## src/rtl/mu_lsu_if.sv

```systemverilog
// rtl/mu_lsu_if.sv - request/response and RAM-side bus of the load/store unit
interface mu_lsu_if #(
  parameter int DATA_WIDTH = 32
);
  logic                  req_valid;
  logic                  req_ready;
  logic                  req_we;
  logic [1:0]            req_size;
  logic                  req_unsigned;
  logic [DATA_WIDTH-1:0] req_addr;
  logic [DATA_WIDTH-1:0] req_wdata;
  logic                  rsp_valid;
  logic [DATA_WIDTH-1:0] rsp_rdata;
  logic                  rsp_error;
  logic [DATA_WIDTH-1:0] mem_addr;
  logic [DATA_WIDTH-1:0] mem_wdata;
  logic                  mem_we;
  logic [DATA_WIDTH-1:0] mem_q;

  modport slave (
    input  req_valid, req_we, req_size, req_unsigned, req_addr, req_wdata, mem_q,
    output req_ready, rsp_valid, rsp_rdata, rsp_error, mem_addr, mem_wdata, mem_we
  );

  modport master (
    output req_valid, req_we, req_size, req_unsigned, req_addr, req_wdata, mem_q,
    input  req_ready, rsp_valid, rsp_rdata, rsp_error, mem_addr, mem_wdata, mem_we
  );
endinterface

```

## src/rtl/mu_lsu.sv

```systemverilog
// rtl/mu_lsu.sv - load/store unit for the multicycle MIPS data RAM
module mu_lsu #(
  parameter int                    DATA_WIDTH  = 32,
  parameter logic [DATA_WIDTH-1:0] BASE_ADDR   = 32'h10010000,
  parameter int                    DEPTH_WORDS = 64
) (
  input  logic     clk,
  input  logic     reset,
  mu_lsu_if.slave  bus
);

  typedef enum logic [1:0] {IDLE, RD, WR, RESP} state_t;

  localparam logic [DATA_WIDTH:0] ADDR_LO = {1'b0, BASE_ADDR};
  localparam logic [DATA_WIDTH:0] ADDR_HI = ADDR_LO + (DATA_WIDTH+1)'(4 * DEPTH_WORDS);

  state_t                state, state_nxt;
  logic                  r_we;
  logic [1:0]            r_size;
  logic                  r_unsigned;
  logic [1:0]            r_lane;
  logic [15:0]           r_wdata;
  logic [DATA_WIDTH-1:0] mem_addr_q, mem_wdata_q, rsp_rdata_q;
  logic                  rsp_error_q;

  logic                  accept, req_err, size_bad, align_bad, range_bad, word_store;
  logic [7:0]            lane_byte;
  logic [15:0]           lane_half;
  logic [DATA_WIDTH-1:0] ld_data, st_word;

  assign accept     = bus.req_valid && (state == IDLE);
  assign word_store = bus.req_we && (bus.req_size == 2'b10);

  // Errors are judged on the live request so an erroneous one never touches the RAM.
  assign size_bad  = (bus.req_size == 2'b11);
  assign align_bad = ((bus.req_size == 2'b01) && bus.req_addr[0]) ||
                     ((bus.req_size == 2'b10) && (bus.req_addr[1:0] != 2'b00));
  assign range_bad = ({1'b0, bus.req_addr} < ADDR_LO) || ({1'b0, bus.req_addr} >= ADDR_HI);
  assign req_err   = size_bad || align_bad || range_bad;

  assign bus.req_ready = (state == IDLE) && reset;
  assign bus.rsp_valid = (state == RESP) && reset;
  assign bus.mem_we    = (state == WR) && reset;
  assign bus.mem_addr  = mem_addr_q;
  assign bus.mem_wdata = mem_wdata_q;
  assign bus.rsp_rdata = rsp_rdata_q;
  assign bus.rsp_error = rsp_error_q;

  always_ff @(posedge clk) begin
    if (!reset) state <= IDLE;
    else        state <= state_nxt;
  end

  always_comb begin
    state_nxt = state;
    case (state)
      IDLE: begin
        if (accept) begin
          if (req_err)         state_nxt = RESP;
          else if (word_store) state_nxt = WR;
          else                 state_nxt = RD;
        end
      end
      RD:      state_nxt = r_we ? WR : RESP;
      WR:      state_nxt = RESP;
      RESP:    state_nxt = IDLE;
      default: state_nxt = IDLE;
    endcase
  end

  // Little-endian lane select on the word currently presented by the RAM.
  always_comb begin
    lane_byte = bus.mem_q[{r_lane, 3'b000} +: 8];
    lane_half = bus.mem_q[{r_lane[1], 4'b0000} +: 16];
    case (r_size)
      2'b00:   ld_data = r_unsigned ? {{(DATA_WIDTH-8){1'b0}}, lane_byte}
                                    : {{(DATA_WIDTH-8){lane_byte[7]}}, lane_byte};
      2'b01:   ld_data = r_unsigned ? {{(DATA_WIDTH-16){1'b0}}, lane_half}
                                    : {{(DATA_WIDTH-16){lane_half[15]}}, lane_half};
      default: ld_data = bus.mem_q;
    endcase
    st_word = bus.mem_q;
    if (r_size == 2'b00) st_word[{r_lane, 3'b000} +: 8]    = r_wdata[7:0];
    else                 st_word[{r_lane[1], 4'b0000} +: 16] = r_wdata;
  end

  always_ff @(posedge clk) begin
    if (!reset) begin
      r_we        <= 1'b0;
      r_size      <= 2'b00;
      r_unsigned  <= 1'b0;
      r_lane      <= 2'b00;
      r_wdata     <= '0;
      mem_addr_q  <= BASE_ADDR;
      mem_wdata_q <= '0;
      rsp_rdata_q <= '0;
      rsp_error_q <= 1'b0;
    end else begin
      case (state)
        IDLE: begin
          if (accept) begin
            r_we       <= bus.req_we;
            r_size     <= bus.req_size;
            r_unsigned <= bus.req_unsigned;
            r_lane     <= bus.req_addr[1:0];
            r_wdata    <= bus.req_wdata[15:0];
            mem_addr_q <= {bus.req_addr[DATA_WIDTH-1:2], 2'b00};
            if (req_err) begin
              rsp_error_q <= 1'b1;
              rsp_rdata_q <= '0;
            end else if (word_store) begin
              mem_wdata_q <= bus.req_wdata;
            end
          end
        end
        RD: begin
          if (r_we) begin
            mem_wdata_q <= st_word;
          end else begin
            rsp_rdata_q <= ld_data;
            rsp_error_q <= 1'b0;
          end
        end
        WR: begin
          rsp_rdata_q <= '0;
          rsp_error_q <= 1'b0;
        end
        default: ;
      endcase
    end
  end

endmodule

```

## src/flat_wrapper.sv

```systemverilog
// flat-port wrapper written by rule: the top's interface ports become plain ports
module mu_lsu_flat 
#(
  parameter int                    DATA_WIDTH  = 32,
  parameter logic [DATA_WIDTH-1:0] BASE_ADDR   = 32'h10010000,
  parameter int                    DEPTH_WORDS = 64
)
  (clk, reset, bus_req_valid, bus_req_we, bus_req_size, bus_req_unsigned, bus_req_addr, bus_req_wdata, bus_mem_q, bus_req_ready, bus_rsp_valid, bus_rsp_rdata, bus_rsp_error, bus_mem_addr, bus_mem_wdata, bus_mem_we);
  mu_lsu_if #(.DATA_WIDTH(DATA_WIDTH)) bus_i ();
  input  logic clk;
  input  logic reset;
  input wire logic [$bits(bus_i.req_valid)-1:0] bus_req_valid;
  input wire logic [$bits(bus_i.req_we)-1:0] bus_req_we;
  input wire logic [$bits(bus_i.req_size)-1:0] bus_req_size;
  input wire logic [$bits(bus_i.req_unsigned)-1:0] bus_req_unsigned;
  input wire logic [$bits(bus_i.req_addr)-1:0] bus_req_addr;
  input wire logic [$bits(bus_i.req_wdata)-1:0] bus_req_wdata;
  input wire logic [$bits(bus_i.mem_q)-1:0] bus_mem_q;
  output wire logic [$bits(bus_i.req_ready)-1:0] bus_req_ready;
  output wire logic [$bits(bus_i.rsp_valid)-1:0] bus_rsp_valid;
  output wire logic [$bits(bus_i.rsp_rdata)-1:0] bus_rsp_rdata;
  output wire logic [$bits(bus_i.rsp_error)-1:0] bus_rsp_error;
  output wire logic [$bits(bus_i.mem_addr)-1:0] bus_mem_addr;
  output wire logic [$bits(bus_i.mem_wdata)-1:0] bus_mem_wdata;
  output wire logic [$bits(bus_i.mem_we)-1:0] bus_mem_we;
  assign bus_i.req_valid = bus_req_valid;
  assign bus_i.req_we = bus_req_we;
  assign bus_i.req_size = bus_req_size;
  assign bus_i.req_unsigned = bus_req_unsigned;
  assign bus_i.req_addr = bus_req_addr;
  assign bus_i.req_wdata = bus_req_wdata;
  assign bus_i.mem_q = bus_mem_q;
  assign bus_req_ready = bus_i.req_ready;
  assign bus_rsp_valid = bus_i.rsp_valid;
  assign bus_rsp_rdata = bus_i.rsp_rdata;
  assign bus_rsp_error = bus_i.rsp_error;
  assign bus_mem_addr = bus_i.mem_addr;
  assign bus_mem_wdata = bus_i.mem_wdata;
  assign bus_mem_we = bus_i.mem_we;
  mu_lsu #(.DATA_WIDTH(DATA_WIDTH), .BASE_ADDR(BASE_ADDR), .DEPTH_WORDS(DEPTH_WORDS)) u_core (.clk(clk), .reset(reset), .bus(bus_i));
endmodule
```

## config.mk

```make
export PLATFORM = asap7
export DESIGN_NAME = mu_lsu_flat
export DESIGN_NICKNAME = d
export VERILOG_FILES = /design/src/rtl/mu_lsu_if.sv /design/src/rtl/mu_lsu.sv /design/src/flat_wrapper.sv
export SDC_FILE = /design/constraint.sdc
export NUM_CORES = 1
export LEC_CHECK = 0
export BUFFER_PORTS_ARGS = -buffer_cell BUFx2_ASAP7_75t_R
export CAP_MARGIN = 20
export CORE_MARGIN = 2
export CORE_UTILIZATION = 45
export CORNER = WC
export CTS_CLUSTER_DIAMETER = 8
export DETAILED_ROUTE_END_ITERATION = 16
export PLACE_DENSITY_LB_ADDON = 0.05
export RECOVER_POWER = 50
export SYNTH_ARGS = -nofsm -noshare
export SYNTH_HDL_FRONTEND = slang
export SYNTH_SLANG_ARGS = --single-unit
```

## constraint.sdc

```tcl
# times in ps, capacitances in fF
create_clock -name clk -period 1010 [get_ports clk]
set_clock_uncertainty 15 [all_clocks]
set_input_delay 252.5 -clock clk [delete_from_list [all_inputs] [get_ports clk]]
set_output_delay 252.5 -clock clk [all_outputs]
set_load 5 [all_outputs]
```

==> metrics, run 1 <==
status finished with violations; failing checks max-slew violations; synthesized cell area 110 µm²; Port Buffer Count 200; synth warn 1; Die X about 20 µm; simple-gate portion of the synthesized area 13.8%; vias in the first global route roughly 7.9k; cts hold-fix bufs 0; Post-Syn Area per Cell 0.118 µm²; leading post-synthesis cells by cell area DFFHQNx1 31%, OA211x2 11%, BUFx2 11%; Tmin final 783 ps; DR iter-0 viols ~290; Core Area 240 µm²; largest family of logic cells by synthesized area compound AO/OA/AOI/OAI gates; Overall Global Routing Usage 9.48%; GPL Wtd Cong 0.577; fin cells 1119; worst-skew pair later-pin latency 122 ps; full die area between 300 and 400 µm²; CTS Sinks 119; Initial Utilization 46.0%; part of the Yosys area used for sequential elements 31.4%; CTS buffer count 17; die height 19.7 µm; Post-CTS Setup Inserts 0; Adder-Cell Fraction of Synth Area 0%; H-tree depth 4; WP data required 1093 ps; pwr dens 3030 mW/mm²; GRT overflow 0; layout cell share with drive strength beyond 1 between 40% and 50%; RSZ-0062 raised after global routing false; cell row count 57; Crit path largest cell delay 213 ps; dpl ws 201 ps; area growth from synthesis to layout 10.1%; Nets ~1.1k; post-synth top area share around a third; worst vdd ir between 0.0009 and 0.001 V; CTS max path bufs 2; worst reg2reg setup slack 227 ps; Clock Tree Root BUFx4; cells after synthesis a little over 900; count of state elements after synthesis 119; number of setup violations in the final report 0; ANT nets after route 0; dpl hpwl between 2000 and 2500 µm; actual slew at the worst max-slew pin 417 ps; Post-CTS Resized 0; Fin. Hold Viols 0; largest net degree at the start of global routing 74; CP Cell Sequence NAND2x1, OR2x2, AO21x1, BUFx2, OA21x2, OA211x2; WL/cell 2.78 µm; crit path kind flop to flop; PnR worst setup slack 227 ps; Reg clk slew, reported paths 20 ps; arrival time worst endpoint 867 ps; Critical Path Source Type flop; Compound-Gate Fraction of Synth Area 37.6%; Synth area leader DFFHQNx1; DRC violations left 0; max-cap viol count 0; critical path endpoint category flop; cell count after placement roughly 1.1k; number of detailed-route iterations in the first pass 4; leakage approximately 1500 nW; CTS tree done; FFs w/ async S/R, synth 0%; HP Class flop to flop; Slowest cell on crit path NAND2x1; IO Pins 203; first-pass GRT wire length 4630 µm; part of the cycle the worst path needs roughly 78%; setup TNS 0 ps; vias per inst 7.84; Vias 8776; Cell variety after synth 33; fmax 1.28 GHz; Slew Limit Fails 111; final WL around 3100 µm; prevailing post-synth register cell DFFHQNx1; Critical Path Fanout Max 37; xor/xnor share of the synthesized area 0%; Slew HR -30.3%; antenna cell count 0
[cells in the mapped netlist, drive strengths merged, types with 3 or more instances]
library cell  number
AOI22              8
AND4               3
AOI211            15
BUF              174
OR4                6
AO21              62
OR3               49
INV              123
AOI21              4
AND3              18
OA211            108
AND2              44
OA21              52
NAND2             30
AO22              23
AO221              8
OR2                6
AO222             14
DFFHQN           119
OAI21              8
OA31               9
NOR2              11
AO32              32
[path summary, 6_finish.rpt]
kind	startpoint	end	depth (start not counted)
max	u_core.state[0]$_SDFFE_PN0P_	u_core.bus.mem_wdata[24]$_SDFFE_PN0P_	6
min reg2reg	u_core.bus.rsp_error$_SDFFE_PN0P_	u_core.bus.rsp_error$_SDFFE_PN0P_	1
min	u_core.bus.rsp_error$_SDFFE_PN0P_	u_core.bus.rsp_error$_SDFFE_PN0P_	1
max reg2reg	u_core.state[0]$_SDFFE_PN0P_	u_core.bus.mem_wdata[24]$_SDFFE_PN0P_	6
[worst max-delay path: cells and delay by family, from the launching register on]
| family | cells | cell delay (ps) |
|---|---|---|
| simple gates | 2 | 361 |
| compound gates | 3 | 171 |
| flops | 1 | 121 |
| buf+inv | 1 | 83 |
[per-stage QoR]
step,util (%),power [mW],hold WS [ps],area (µm²)
finish,50.6,0.369,74.2,122
CTS,50.7,0.370,75.8,122
global placement,48.3,0.238,75.6,116
global route,50.6,0.379,82.2,122
floorplan,-,0.224,68.1,111
detailed placement,48.3,0.238,74.7,116
[sequential cells by signal (all words and copies together) (netlist names)]
name	cells
u_core.bus.rsp_error	1
u_core.r_lane	2
u_core.bus.mem_wdata	32
u_core.bus.rsp_rdata	32
u_core.r_we	1
u_core.bus.mem_addr	30
u_core.r_wdata	16
u_core.state	2
u_core.r_unsigned	1
u_core.r_size	2
[cell type report]
cell class	instances	area, µm²
tie	2	0.0875
fill	1429	119
tap	114	3.32
timing repair buffer	215	15.7
clock inverter	3	0.219
inverter	123	5.41
clock buffer	27	5.44
sequential	119	34.7
multi-input combinational	516	56.7
[cells in the final DEF (no fill, tap or decap)]
cell type	instances
AND2x2	44
AND3x1	18
AND4x1	3
AND5x1	2
AO211x2	2
AO21x1	50
AO21x2	12
AO221x1	8
AO222x2	14
AO22x1	23
AO32x1	32
AOI211x1	15
AOI21x1	4
AOI22x1	8
BUFx10	19
BUFx2	215
BUFx24	2
BUFx4	1
BUFx4f	5
DFFHQNx1	117
DFFHQNx2	2
INVx1	121
INVx2	2
INVx3	3
NAND2x1	30
NOR2x1	11
OA211x2	108
OA21x2	52
OA31x2	9
OAI21x1	8
OR2x2	6
OR3x1	49
OR4x1	5
OR4x2	1
OR5x1	2
TIELOx1	2
[per-layer routing]
| layer | routed length [µm] | up-vias | track usage, % |
|---|---|---|---|
| M3 | 1310 | 595 | 16.4 |
| M5 | 235 | 0 | 4.46 |
| M6 | 0 | 0 | 0 |
| M1 | - | 3359 | - |
| M4 | 376 | 145 | 4.64 |
| M7 | 0 | - | 0 |
| M2 | 1200 | 4677 | 21.3 |
[cells by family (layout without fill, tap and decap cells)]
family / Yosys count / in the layout
flops: 119 / 119
buf+inv: 297 / 368
compound gates: 345 / 345
other cells: 1 / 2
simple gates: 171 / 171
[power by group]
group / leakage [nW] / total [mW] / internal (mW) / switching (mW)
logic: 1110 / 0.105 / 0.0461 / 0.0575
clock network: 115 / 0.134 / 0.0876 / 0.0465
registers: 317 / 0.130 / 0.124 / 0.00572
total: 1540 / 0.369 / 0.257 / 0.110
(Power assumes the default switching activity.)
==> run 2: changes to the inputs <==
- ABC_AREA: not set -> 1
- clock period: 1010 -> 670 ps (I/O delays scaled with it)
==> metrics, run 2 <==
pwr dens 4900 mW/mm² (was 3030 mW/mm²); Nets 1298 (was 1097); top-count cell post-synth INVx1 (was BUFx2); Critical Path Fanout Max 65 (was 37); part of the cycle the worst path needs 85.5% (was 77.6%); Die X 20.0 µm (was 19.7 µm); prevailing post-synth register cell DFFHQNx1 (unchanged); largest net degree at the start of global routing 66 (was 74); vias per inst 7.02 (was 7.84); post-synth top area share 30.3% (was 31.4%); vias in the first global route 8374 (was 7897); number of setup violations in the final report 0 (unchanged); synth warn 1 (unchanged); Adder-Cell Fraction of Synth Area 0% (unchanged); combinational cell fraction of total power 33.7% (was 28.4%); GPL Wtd Cong 0.583 (was 0.577); xor/xnor share of the synthesized area 0% (unchanged); PnR worst setup slack 96.9 ps (was 227 ps); fmax 1.75 GHz (was 1.28 GHz); full die area 398 µm² (was 387 µm²); layout cell share with drive strength beyond 1 33.9% (was 49.5%); Power Total 665 µW (was 369 µW); CP Cell Sequence BUFx6f, AND2x2, AO21x1, AOI22x1, AOI21x1, BUFx2, OAI21x1, AOI21x1 (was NAND2x1, OR2x2, AO21x1, BUFx2, OA21x2, OA211x2); most used cell, CP AOI21x1; Overall Global Routing Usage 9.34% (was 9.48%); WP data required 763 ps (was 1093 ps); cts hold-fix bufs 0 (unchanged); count of state elements after synthesis 119 (unchanged); Initial Utilization 46.1% (was 46.0%); ANT nets after route 0 (unchanged); Post-CTS Setup Inserts 0 (unchanged); cells after synthesis 1030 (was 933); number of detailed-route iterations in the first pass 4 (unchanged); first-pass GRT wire length 4730 µm (was 4630 µm); CTS max path bufs 2 (unchanged); simple-gate portion of the synthesized area 16.8% (was 13.8%); Compound-Gate Fraction of Synth Area 40.7% (was 37.6%); die height 20.0 µm (was 19.7 µm); FFs w/ async S/R, synth 0% (unchanged); HP Class input pin to flop (was flop to flop); Clock Tree Root BUFx4 (unchanged); actual slew at the worst max-slew pin 283 ps (was 417 ps); wire length on M2 1250 µm (was 1200 µm); Post-Syn Area per Cell 0.111 µm² (was 0.118 µm²); placed cell area 129 µm² (was 116 µm²); dpl ws 115 ps (was 201 ps); DRC violations left 0 (unchanged); CTS Sinks 119 (unchanged); IO Pins 203 (unchanged); CTS buffer count 17 (unchanged); CTS tree done (unchanged); Cell variety after synth 25 (was 33); Hold Worst Slack 60.9 ps (was 74.2 ps); cell area after layout 136 µm² (was 122 µm²); H-tree depth 4 (unchanged); WL/cell 2.38 µm (was 2.78 µm); leakage 1690 nW (was 1540 nW); M4 Routed Length 362 µm (was 376 µm); leading post-synthesis cells by cell area DFFHQNx1 30%, OA21x2 11%, AOI21x1 8.5% (was DFFHQNx1 31%, OA211x2 11%, BUFx2 11%); Sw Share 33.7% (was 29.8%); GRT overflow 0 (unchanged); Slowest cell on crit path DFFHQNx3 (was NAND2x1); crit path kind flop to flop (unchanged); synthesized cell area 115 µm² (was 110 µm²); worst reg2reg setup slack 97 ps (was 227 ps); Fin. Hold Viols 0 (unchanged); final WL 3150 µm (was 3120 µm); commonest cells after routing, fill and taps aside 210 x BUFx2, 182 x INVx1, 122 x OA21x2 (was 215 x BUFx2, 121 x INVx1, 117 x DFFHQNx1); Internal 439 µW (was 257 µW); Critical Path Source Type flop (unchanged); Slew Limit Fails 0 (was 111); critical path endpoint category flop (unchanged); max-cap viol count 0 (unchanged); worst vdd ir 0.00189 V (was 0.000992 V); Synth area leader DFFHQNx1 (unchanged); cell row count 58 (was 57); part of the Yosys area used for sequential elements 30.3% (was 31.4%); setup TNS 0 ps (unchanged); status finished clean (was finished with violations); Crit path largest cell delay 146 ps (was 213 ps); Slew HR 11.7% (was -30.3%); Post-CTS Resized 0 (unchanged); antenna cell count 0 (unchanged); largest family of logic cells by synthesized area compound AO/OA/AOI/OAI gates (unchanged); DR iter-0 viols 202 (was 291); dpl hpwl 2430 µm (was 2320 µm); area growth from synthesis to layout 18.6% (was 10.1%); Clk pwr share 36.3% (was 36.4%); Net Sw Power 224 µW (was 110 µW); Tmin final 573 ps (was 783 ps); commonest non-fill, non-tap cell in the layout BUFx2 (unchanged); M3 WL post-DR 1350 µm (was 1310 µm); worst-skew pair later-pin latency 128 ps (was 122 ps); Vias 9288 (was 8776); RSZ-0062 raised after global routing false (unchanged); Reg clk slew, reported paths 24 ps (was 20 ps); Core Area 249 µm² (was 240 µm²); Port Buffer Count 200 (unchanged); synth cell count leaders 184 x INVx1, 122 x OA21x2, 119 x DFFHQNx1 (was 161 x BUFx2, 123 x INVx1, 119 x DFFHQNx1); register share of total power 30.0% (was 35.2%); arrival time worst endpoint 666 ps (was 867 ps)
[run 2: cell types whose count changed after synthesis, moves of 26 or more]
| cell | delta |
|---|---|
| AO21x1 | +47 |
| OA211x2 | -100 |
| INVx1 | +61 |
| BUFx2 | -96 |
| OAI21x1 | +75 |
| AO32x1 | -32 |
| AND2x2 | -26 |
| OA21x2 | +70 |
| OR3x1 | -48 |
| AOI21x1 | +79 |
| NOR2x1 | +70 |
| NAND2x1 | +78 |
[run 2: path summary, 6_finish.rpt]
check | from | to | depth (start not counted)
min reg2reg | u_core.bus.rsp_error$_SDFFE_PN0P_ | u_core.bus.rsp_error$_SDFFE_PN0P_ | 1
max | u_core.r_lane[1]$_SDFFE_PN0P_ | u_core.bus.rsp_rdata[22]$_SDFFE_PN0P_ | 8
min | bus_req_addr[3] | u_core.bus.mem_addr[3]$_SDFFE_PN0P_ | 2
max reg2reg | u_core.r_lane[1]$_SDFFE_PN0P_ | u_core.bus.rsp_rdata[22]$_SDFFE_PN0P_ | 8
[run 2: routing by layer]
| layer | global-route usage (%) | up-vias | part of all wire (%) |
|---|---|---|---|
| M2 | 20.9 | 4970 | 40 |
| M6 | 0 | 0 | 0 |
| M4 | 4.70 | 114 | 11 |
| M1 | - | 3650 | - |
| M3 | 16.7 | 554 | 43 |
| M5 | 3.79 | 0 | 5.7 |
| M7 | 0 | - | 0 |
[run 2: kinds of logic after synthesis]
group / after synthesis
AO/OA/AOI/OAI: 430
buffers and inverters: 263
AND/OR/NAND/NOR: 217
flip-flops: 119
other: 1
[run 2: metrics by stage]
step | util [%] | cells
after floorplan | - | 1031
after global placement | 51.8 | 1292
after detailed placement | 51.8 | 1292
after CTS | 54.6 | 1324
after global routing | 54.6 | 1324
final | 54.6 | 1324
[run 2: layout make-up]
type	count	area (µm²)
Fill cell	1509	113
Sequential cell	119	34.7
Tap cell	116	3.38
Inverter	188	8.35
Timing Repair Buffer	220	16.4
Clock inverter	6	0.816
Tie cell	2	0.0875
Clock buffer	26	6.28
Multi-Input combinational cell	647	65.8
[run 2: power by group through the flow]
stage	Sequential (mW)	Combinational (mW)	Clock (mW)
after CTS	0.200	0.225	0.243
after global placement	0.205	0.224	0
after global routing	0.201	0.235	0.249
after detailed placement	0.205	0.224	0
final	0.200	0.224	0.242
after floorplan	0.203	0.185	0
[run 2: critical path: cells and delay by family (launching register included)]
family	cells	cell delay [ps]
AOI/OAI and AO/OA	5	158
and+or+nand+nor	1	60
DFF	1	146
buffers and inverters	2	148
